==> config.mk <==
export PLATFORM = ihp-sg13g2
export DESIGN_NAME = cache_mem_arbiter
export DESIGN_NICKNAME = d
export VERILOG_FILES = /design/src/rtl/cache_mem_arbiter_pkg.sv /design/src/rtl/rr_picker2.sv /design/src/rtl/cache_mem_arbiter.sv
export SDC_FILE = /design/constraint.sdc
export NUM_CORES = 1
export LEC_CHECK = 0
export BUFFER_PORTS_ARGS = -buffer_cell sg13g2_buf_1
export CAP_MARGIN = 20
export CORE_ASPECT_RATIO = 0.6
export CORE_MARGIN = 17
export CORE_UTILIZATION = 47
export CTS_BUF_LIST = sg13g2_buf_4 sg13g2_buf_8
export DETAILED_ROUTE_END_ITERATION = 8
export HOLD_SLACK_MARGIN = 0.12
export PLACE_DENSITY_LB_ADDON = 0.12
export SLEW_MARGIN = 0
export SYNTH_ARGS = -nofsm -noshare
export SYNTH_HDL_FRONTEND = slang
export SYNTH_HIERARCHICAL = 1
export SYNTH_SLANG_ARGS = --single-unit
export TNS_END_PERCENT = 10
==> constraint.sdc <==
create_clock -name clk -period 1.6 [get_ports clk]
set_input_delay 0.16 -clock clk [delete_from_list [all_inputs] [get_ports clk]]
set_output_delay 0.16 -clock clk [all_outputs]
set_load 0.1 [all_outputs]
==> src/rtl/cache_mem_arbiter_pkg.sv <==
// Shared types and constants for the cache-to-memory line port arbiter.
// State encoding, port ids and default geometry.
package cache_mem_arbiter_pkg;

    typedef enum logic [1:0] {
        IDLE,
        BUSY,
        RESP
    } state_t;

    localparam logic PORT_ICACHE = 1'b0;
    localparam logic PORT_DCACHE = 1'b1;

    localparam int DEF_ADDR_WIDTH = 32;
    localparam int DEF_LINE_WIDTH = 128;

endpackage

==> src/rtl/rr_picker2.sv <==
// Two-way round-robin picker with an optional lock to one owner.
// Purely combinational.
module rr_picker2 (
    input  logic [1:0] req,
    input  logic       lastGrant,
    input  logic       lock,
    input  logic       lockOwner,
    output logic       grantValid,
    output logic       grantId
);

    always_comb begin
        grantValid = 1'b0;
        grantId    = ~lastGrant;
        if (lock) begin
            grantValid = req[lockOwner];
            grantId    = lockOwner;
        end else begin
            case (req)
                2'b01: begin
                    grantValid = 1'b1;
                    grantId    = 1'b0;
                end
                2'b10: begin
                    grantValid = 1'b1;
                    grantId    = 1'b1;
                end
                2'b11: begin
                    grantValid = 1'b1;
                    grantId    = ~lastGrant;
                end
                default: ;
            endcase
        end
    end

endmodule

==> src/rtl/cache_mem_arbiter.sv <==
// Shares one main-memory line port between the I-cache and D-cache.
// Round-robin grant, optional hold across a write-back/refill pair, timeout.
module cache_mem_arbiter
    import cache_mem_arbiter_pkg::*;
#(
    parameter int ADDR_WIDTH = DEF_ADDR_WIDTH,
    parameter int LINE_WIDTH = DEF_LINE_WIDTH,
    parameter int MAX_WAIT   = 16
) (
    input  logic                  clk,
    input  logic                  reset,
    input  logic                  req0,
    input  logic                  isMemRead0,
    input  logic                  hold0,
    input  logic [ADDR_WIDTH-1:0] memAddress0,
    input  logic [LINE_WIDTH-1:0] memWriteData0,
    output logic                  ack0,
    output logic                  error0,
    output logic [LINE_WIDTH-1:0] readData0,
    input  logic                  req1,
    input  logic                  isMemRead1,
    input  logic                  hold1,
    input  logic [ADDR_WIDTH-1:0] memAddress1,
    input  logic [LINE_WIDTH-1:0] memWriteData1,
    output logic                  ack1,
    output logic                  error1,
    output logic [LINE_WIDTH-1:0] readData1,
    output logic                  memReq,
    output logic                  memIsRead,
    output logic [ADDR_WIDTH-1:0] memAddress,
    output logic [LINE_WIDTH-1:0] memWriteData,
    input  logic [LINE_WIDTH-1:0] memReadData,
    input  logic                  memReady
);

    localparam int TW = $clog2(MAX_WAIT + 1);

    state_t                state, state_n;
    logic                  owner, last_grant, lock, op, timeout;
    logic [ADDR_WIDTH-1:0] addr;
    logic [LINE_WIDTH-1:0] wdata, rdata0, rdata1, line_in;
    logic [TW-1:0]         timer;
    logic [1:0]            ack, err, req_v, hold_v;
    logic                  lock_eff, gnt_v, gnt_id, done, expire, busy;

    assign req_v  = {req1, req0};
    assign hold_v = {hold1, hold0};

    // The lock drops as soon as the owner neither holds nor requests.
    assign lock_eff = lock && (hold_v[owner] || req_v[owner]);

    rr_picker2 u_picker (
        .req       (req_v),
        .lastGrant (last_grant),
        .lock      (lock_eff),
        .lockOwner (owner),
        .grantValid(gnt_v),
        .grantId   (gnt_id)
    );

    always_ff @(posedge clk) begin
        if (reset) state <= IDLE;
        else       state <= state_n;
    end

    always_comb begin
        state_n = state;
        done    = 1'b0;
        expire  = 1'b0;
        unique case (state)
            IDLE: if (gnt_v) state_n = BUSY;
            BUSY: begin
                if (memReady) begin
                    done    = 1'b1;
                    state_n = RESP;
                end else if (timer == TW'(MAX_WAIT - 1)) begin
                    expire  = 1'b1;
                    state_n = RESP;
                end
            end
            RESP:    state_n = IDLE;
            default: state_n = IDLE;
        endcase
    end

    assign line_in = (done && op) ? memReadData : '0;

    always_ff @(posedge clk) begin
        if (reset) begin
            owner      <= 1'b0;
            last_grant <= 1'b1;
            lock       <= 1'b0;
            op         <= 1'b0;
            addr       <= '0;
            wdata      <= '0;
            timer      <= '0;
            timeout    <= 1'b0;
            ack        <= '0;
            err        <= '0;
            rdata0     <= '0;
            rdata1     <= '0;
        end else begin
            ack <= '0;
            err <= '0;
            unique case (state)
                IDLE: begin
                    lock <= lock_eff;
                    if (gnt_v) begin
                        owner   <= gnt_id;
                        timer   <= '0;
                        timeout <= 1'b0;
                        if (gnt_id == PORT_DCACHE) begin
                            op    <= isMemRead1;
                            addr  <= memAddress1;
                            wdata <= memWriteData1;
                        end else begin
                            op    <= isMemRead0;
                            addr  <= memAddress0;
                            wdata <= memWriteData0;
                        end
                    end
                end
                BUSY: begin
                    if (done || expire) begin
                        ack[owner] <= 1'b1;
                        err[owner] <= expire;
                        timeout    <= expire;
                        timer      <= '0;
                        if (owner == PORT_DCACHE) rdata1 <= line_in;
                        else                      rdata0 <= line_in;
                    end else begin
                        timer <= timer + TW'(1);
                    end
                end
                RESP: begin
                    last_grant <= owner;
                    lock       <= hold_v[owner] && !timeout;
                end
                default: ;
            endcase
        end
    end

    assign busy         = (state == BUSY);
    assign memReq       = busy;
    assign memIsRead    = busy && op;
    assign memAddress   = busy ? addr : '0;
    assign memWriteData = busy ? wdata : '0;

    assign ack0      = ack[PORT_ICACHE];
    assign ack1      = ack[PORT_DCACHE];
    assign error0    = err[PORT_ICACHE];
    assign error1    = err[PORT_DCACHE];
    assign readData0 = rdata0;
    assign readData1 = rdata1;

endmodule

==> impl_metrics.py, run 1 <==
metrics = {
    "yosys": {
        "syn_area_per_cell_um2": 19.03,
        "yosys.cell_count.top_type": "dfrbpq_1",
        "netlist.top_cell.by_area": "dfrbpq_1",
        "yosysTopAreaCellShare": 0.5219,
        "ys.flop_type": "dfrbpq_1",
        "yosys_register_bits": 432,
        "synth_warnings": 4,
        "netlist_top_cells_area": "dfrbpq_1 (52%), mux2_1 (19%), and2_1 (6.6%)",
        "syn-cell-area_um2": 40550,
        "postSynthCellCount": 2131,
        "yosysSeqAreaShare": 0.5219,
        "synth_commonest_cells": "dfrbpq_1 (432), mux2_1 (419), nor2_1 (329)",
        "synth_cell_types": 30,
    },
    "cells_and_area": {
        "fin_util": 0.7190,
        "nFillCells": 3645,
        "drive_above_1_share": 0.09626,
        "fin_nets": 4436,
        "syn2layout_area_growth_pct": 49.74,
        "n_antenna_cell": 0,
    },
    "sta": {
        "rsz0062_at_grt": "true",
        "fin_crit_ps": 1631,
        "post-route-period-util": 1.019,
        "setup_slack_ps": -30.75,
        "worst_pin_slew_ps": 506.1,
        "slew_headroom": 0.7982,
        "holdWs_ps": 157.6,
        "drv_slew": 0,
        "drv_fanout": 0,
        "fin_worst_skew_ps": 10.59,
        "max_freq_mhz": 613.2,
        "hold_violations": 0,
        "finalSetupTns_ps": -30.75,
        "setup_viol": 1,
    },
    "critical_path": {
        "endpoint_kind": "flip-flop",
        "path_buf_inv": 4,
        "startpoint": "owner",
        "cp.required_ps": 1760,
        "crit_path_frequent_cell": "and2_2",
        "cp_cell_sequence": "nor3_2 -> a21oi_2 -> and2_2 -> inv_2 -> o21ai_1 -> a22oi_1 -> and2_2 -> buf_4 -> buf_8 -> buf_1 -> nor2_1 -> nor3_1",
        "critPathKind": "flip-flop to flip-flop",
        "reg2reg_from": "owner",
        "crit_slowest_cell": "dfrbpq_2",
        "r2r_setup_slack_ps": -30,
        "path_max_fanout": 8,
        "setup.worst_path.start_class": "flip-flop",
        "cp_top_family": "simple AND/OR/NAND/NOR gates",
        "arrival_ps": 1790,
        "max_stage_delay_ps": 210,
    },
    "placed_design": {
        "gp_congestion": 0.6072,
        "io_buffers": 878,
        "dpl.hpwl_um": 99460,
        "pre_cts_slack_ps": -20.60,
    },
    "die": {
        "die-area_um2": 108100,
        "rows": 59,
        "ioPinCount": 879,
        "core_um2": 84460,
        "die_y_um": 261.5,
        "nWellTaps": 0,
        "fp.dieW_um": 413.2,
        "start_util": 0.4801,
    },
    "grt": {
        "use_metal2": 0.3875,
        "grt_usage": 0.1461,
        "grt_max_degree": 9,
        "grt_antenna_before_repair": 0,
        "busiest_layer": "Metal2",
        "grt_pass1_wl_um": 181200,
        "gr-total-overflow": 0,
        "metal4_usage": 0.01733,
        "grt_use_metal3": 0.2008,
        "grt_pass1_vias": 22284,
    },
    "detailed_routing": {
        "drt_first_pass_iters": 5,
        "wl_per_cell_um": 31.73,
        "wl_um": 126300,
        "vias_per_cell": 5.459,
        "drt-initial-drc-count": 1468,
        "vias": 21722,
        "drc": 0,
        "antenna_left": 0,
    },
    "pwr": {
        "power.density_nw_per_um2": 436.8,
        "finalPower_w": 0.02653,
        "ir_drop_uv": 7028,
        "leakage_nw": 2027,
    },
    "cts": {
        "clockBufferDepth": 3,
        "cts.clk_slew.worst_paths_ps": 40,
        "clkLatencyLatePin_ps": 320,
        "cts_htree_levels": 3,
        "cts_sinks": 432,
        "cts_made_buffers": 63,
        "cts_tree": "built",
        "cts-root-buf": "buf_8",
    },
    "hold_path": {
        "hold_start": "memWriteData1[32]",
        "hold_path_class": "primary input to flip-flop",
    },
    "run_status": {
        "violations": "negative setup slack",
        "status": "complete, but fails checks",
    },
    "flow_run": {
        "maxCapViolCount": 0,
    },
}
[metal layers]
layer   vias up  wire length, um
Metal4        2             8159
Metal5        -                5
Metal1    10613                -
Metal3      781            47830
Metal2    10326            70260
[cell type report]
type	instances	area, um2	share of cell area
clock buffers	65	1533	0.02525
inverters	9	58.06	0.0009561
multi-input cells	1514	17010	0.2801
tie cells	432	3135	0.05163
flip-flops and latches	432	21170	0.3485
repair buffers	1527	17820	0.2935
[worst reg2reg max path: cells and delay by family (launching register included)]
kind                   cells  stage delay [ps]
buffers and inverters      4              380
AOI/OAI and AO/OA          3              240
DFF                        1              210
and+or+nand+nor            5              640
[registers in the layout, summed over array words and instances, names as in the netlist]
signal / flops
timeout: 1
owner: 1
state: 2
lock: 1
readData1: 128
ack: 2
err: 2
wdata: 128
op: 1
last_grant: 1
timer: 5
readData0: 128
addr: 32
[repair_timing]
action                                  CTS  global route
pin swaps                                 0             6
resized for setup                        31            45
hold buffers                            319            11
hold endpoints to repair                350            10
setup buffers                             3             6
endpoints found under the setup margin  132           398
[metrics by stage]
stage | std cells | cell area [um2]
CTS | 3962 | 60270
finish | 3979 | 60720
floorplan | 2562 | 43680
detailed placement | 3575 | 53380
global route | 3979 | 60720
global placement | 3574 | 53370
[logic make-up (layout without fill, tap and decap cells)]
group                     count (synthesis)  count (layout)  synth area share
and+or+nand+nor                        1073            1073            0.2259
DFF                                     432             432            0.5219
muxes                                   419             419            0.1875
buffers and inverters                   184            1601           0.05919
AOI/OAI and AO/OA                        21              21          0.005054
other                                     1             432         0.0001790
xor gates and xnor gates                  1               1         0.0003579
[final timing paths]
kind	cells past startpoint	end
hold / removal	4	wdata[32]
hold reg to reg	2	wdata[21]
setup / recovery	12	addr[12]
setup reg to reg	12	addr[12]
[power breakdown]
group | switching [W] | internal (W)
Combinational | 0.00277 | 0.00253
Sequential | 0.000196 | 0.0153
Clock | 0.00272 | 0.00299
Total | 0.00569 | 0.0208
[placed cells by master (no fill, tap or decap), drive strengths merged]
cell,instances
a21oi,13
a221oi,1
a22oi,2
and2,295
and4,1
buf,1262
dfrbpq,432
dlygate4sd3,330
inv,9
mux2,419
nand2,7
nand2b,3
nand3,1
nand3b,4
nand4,1
nor2,329
nor2b,259
nor3,168
nor4,3
o21ai,5
or2,2
tiehi,432
xnor2,1
Note: power is estimated with default switching activity, not from simulation.
==> run 2, diff against run 1 <==
--- a/config.mk
+++ b/config.mk
@@ -17,6 +17,5 @@
 export SLEW_MARGIN = 0
 export SYNTH_ARGS = -nofsm -noshare
 export SYNTH_HDL_FRONTEND = slang
-export SYNTH_HIERARCHICAL = 1
 export SYNTH_SLANG_ARGS = --single-unit
 export TNS_END_PERCENT = 10
==> run 2 against run 1 <==
The run now ends clean; final cell count is 2.6% higher; power down 4.6%; routed wire length grew 6.8%; synthesized cell count grew 0.61%; register-to-register slack better by 60 ps; critical path type unchanged; largest cell class unchanged; highest routed layer unchanged.
==> impl_metrics.py, run 2 <==
metrics = {
    "run_status": {
        "status": "complete, no violations",
    },
    "sta": {
        "drv_fanout": 0,
        "slew_headroom": 0.7888,
        "post-route-period-util": 0.9846,
        "drv_slew": 0,
        "setup_viol": 0,
        "fin_crit_ps": 1575,
        "worst_pin_slew_ps": 529.5,
        "hold_violations": 0,
        "setup_slack_ps": 24.63,
        "finalSetupTns_ps": 0,
        "fin_worst_skew_ps": 12.80,
        "max_freq_mhz": 634.8,
        "rsz0062_at_grt": "true",
    },
    "detailed_routing": {
        "wl_per_cell_um": 33.02,
        "vias_per_cell": 5.762,
        "wl_um": 134800,
        "drc": 0,
        "drt-initial-drc-count": 2074,
        "wl_metal3_um": 49760,
        "metal2Wirelength_um": 71320,
        "drt_first_pass_iters": 5,
        "antenna_left": 0,
        "vias": 23533,
        "routed-wl-metal4_um": 13700,
    },
    "yosys": {
        "synth_warnings": 1,
        "synth_cell_types": 26,
        "yosysTopAreaCellShare": 0.5300,
        "postSynthCellCount": 2144,
        "netlist_top_cells_area": "dfrbpq_1 (53%), mux2_1 (12%), nor2b_1 (5.9%)",
        "netlist.top_cell.by_area": "dfrbpq_1",
        "yosys_register_bits": 432,
        "syn_area_per_cell_um2": 18.62,
        "yosysSeqAreaShare": 0.5300,
        "syn-cell-area_um2": 39930,
        "yosys.cell_count.top_type": "dfrbpq_1",
        "ys.flop_type": "dfrbpq_1",
        "synth_commonest_cells": "dfrbpq_1 (432), nor2b_1 (261), mux2_1 (256)",
    },
    "die": {
        "die_y_um": 259.8,
        "core_um2": 83820,
        "fp.dieW_um": 410.3,
        "nWellTaps": 0,
        "start_util": 0.4764,
        "ioPinCount": 879,
        "rows": 59,
        "die-area_um2": 106600,
    },
    "grt": {
        "grt_pass1_vias": 23602,
        "grt_antenna_before_repair": 0,
        "grt_max_degree": 9,
        "grt_pass1_wl_um": 192700,
        "grt_usage": 0.1565,
        "gr-total-overflow": 0,
    },
    "cells_and_area": {
        "fin_nets": 4541,
        "n_antenna_cell": 0,
        "final_common_cell": "buf_1",
        "drive_above_1_share": 0.09427,
        "multi_input_area_um2": 15380,
        "final_area_um2": 61260,
        "syn2layout_area_growth_pct": 53.42,
        "layout.area.seq_um2": 21170,
        "nFillCells": 3483,
        "mostFrequentLayoutCells": "buf_1 (921), dlygate4sd3_1 (445), tiehi (432)",
    },
    "critical_path": {
        "critPathKind": "flip-flop to flip-flop",
        "path_max_fanout": 8,
        "cp.required_ps": 1740,
        "arrival_ps": 1720,
        "endpoint_kind": "flip-flop",
        "setup.worst_path.start_class": "flip-flop",
    },
    "placed_design": {
        "place_area_um2": 52030,
        "dpl.hpwl_um": 101300,
        "pre_cts_slack_ps": 0.1722,
        "io_buffers": 878,
        "gp_congestion": 0.6274,
    },
    "flow_run": {
        "maxCapViolCount": 0,
    },
    "cts": {
        "cts-root-buf": "buf_8",
        "cts_htree_levels": 3,
        "cts_made_buffers": 63,
        "cts_sinks": 432,
        "cts.clk_slew.worst_paths_ps": 40,
        "cts_tree": "built",
        "clockBufferDepth": 3,
        "clkLatencyLatePin_ps": 320,
    },
    "hold_path": {
        "hold_path_class": "primary input to flip-flop",
    },
    "pwr": {
        "ir_drop_uv": 14730,
        "power.density_nw_per_um2": 413.0,
        "leakage_nw": 1977,
    },
}
run 2: final timing paths:
path | start | endpoint | slack (ps) | depth (start not counted)
worst max-delay path | lock | wdata[4] | 20 | 9
worst min-delay path | memReadData[30] | readData1[30] | 150 | 3
worst max register to register | lock | wdata[4] | 20 | 9
worst min register to register | timer[4] | timer[4] | 290 | 2
run 2: per-stage QoR:
| step | power (W) | hold WS, ps | utilization | instances |
|---|---|---|---|---|
| 2_1_floorplan | 0.01748 | 246.3 | - | 2575 |
| 3_3_place_gp | 0.01865 | 273.9 | 0.6206 | 3570 |
| 3_5_place_dp | 0.01871 | 279.5 | 0.6207 | 3572 |
| 4_1_cts | 0.02508 | 120.2 | 0.7278 | 4082 |
| 5_1_grt | 0.02596 | 119.4 | 0.7309 | 4084 |
| 6_report | 0.02530 | 154.5 | 0.7309 | 4084 |
run 2: critical path, cell delays in order (launching register included):
cell      delay [ps]
dfrbpq_1         220
o21ai_1           60
o21ai_1           60
a221oi_1         210
buf_8            160
buf_8             90
buf_2            100
buf_2            130
a21oi_1          120
a221oi_1         250
run 2: final cells by class:
cell class,instances,share of cell area
sequential,432,0.3455
timing repair buffer,1636,0.3125
multi-input combinational,1353,0.2510
tie,432,0.05118
clock buffer,65,0.02503
inverter,166,0.01478
run 2: logic make-up after synthesis:
logic type | Yosys count | synth area share
compound gates | 344 | 0.1006
xor+xnor | 1 | 0.0003635
buf+inv | 358 | 0.08860
flops | 432 | 0.5300
mux | 256 | 0.1163
other cells | 1 | 0.0001818
simple gates | 752 | 0.1639
run 2: layer usage:
metal | vias up | part of all wire | global-route usage
Metal1 | 10989 | - | -
Metal3 | 1329 | 0.37 | 0.2089
Metal2 | 11203 | 0.53 | 0.4119
Metal4 | 12 | 0.10 | 0.02697
Metal5 | - | 0.00035 | 0
run 2: timing repair:
item | 4_1_cts | 5_1_grt
gates resized for setup | 45 | 54
hold buffers | 443 | 2
setup buffers | 2 | 0
gates cloned | 0 | 0
setup endpoints to repair | 147 | 220
pin swaps | 0 | 3
hold endpoints to repair | 403 | 3
run 2: report_power, final:
group / internal (W) / total, W / switching (W)
registers: 0.0152 / 0.0153 / 0.0000911
clock network: 0.00299 / 0.00575 / 0.00276
logic: 0.00184 / 0.00429 / 0.00245
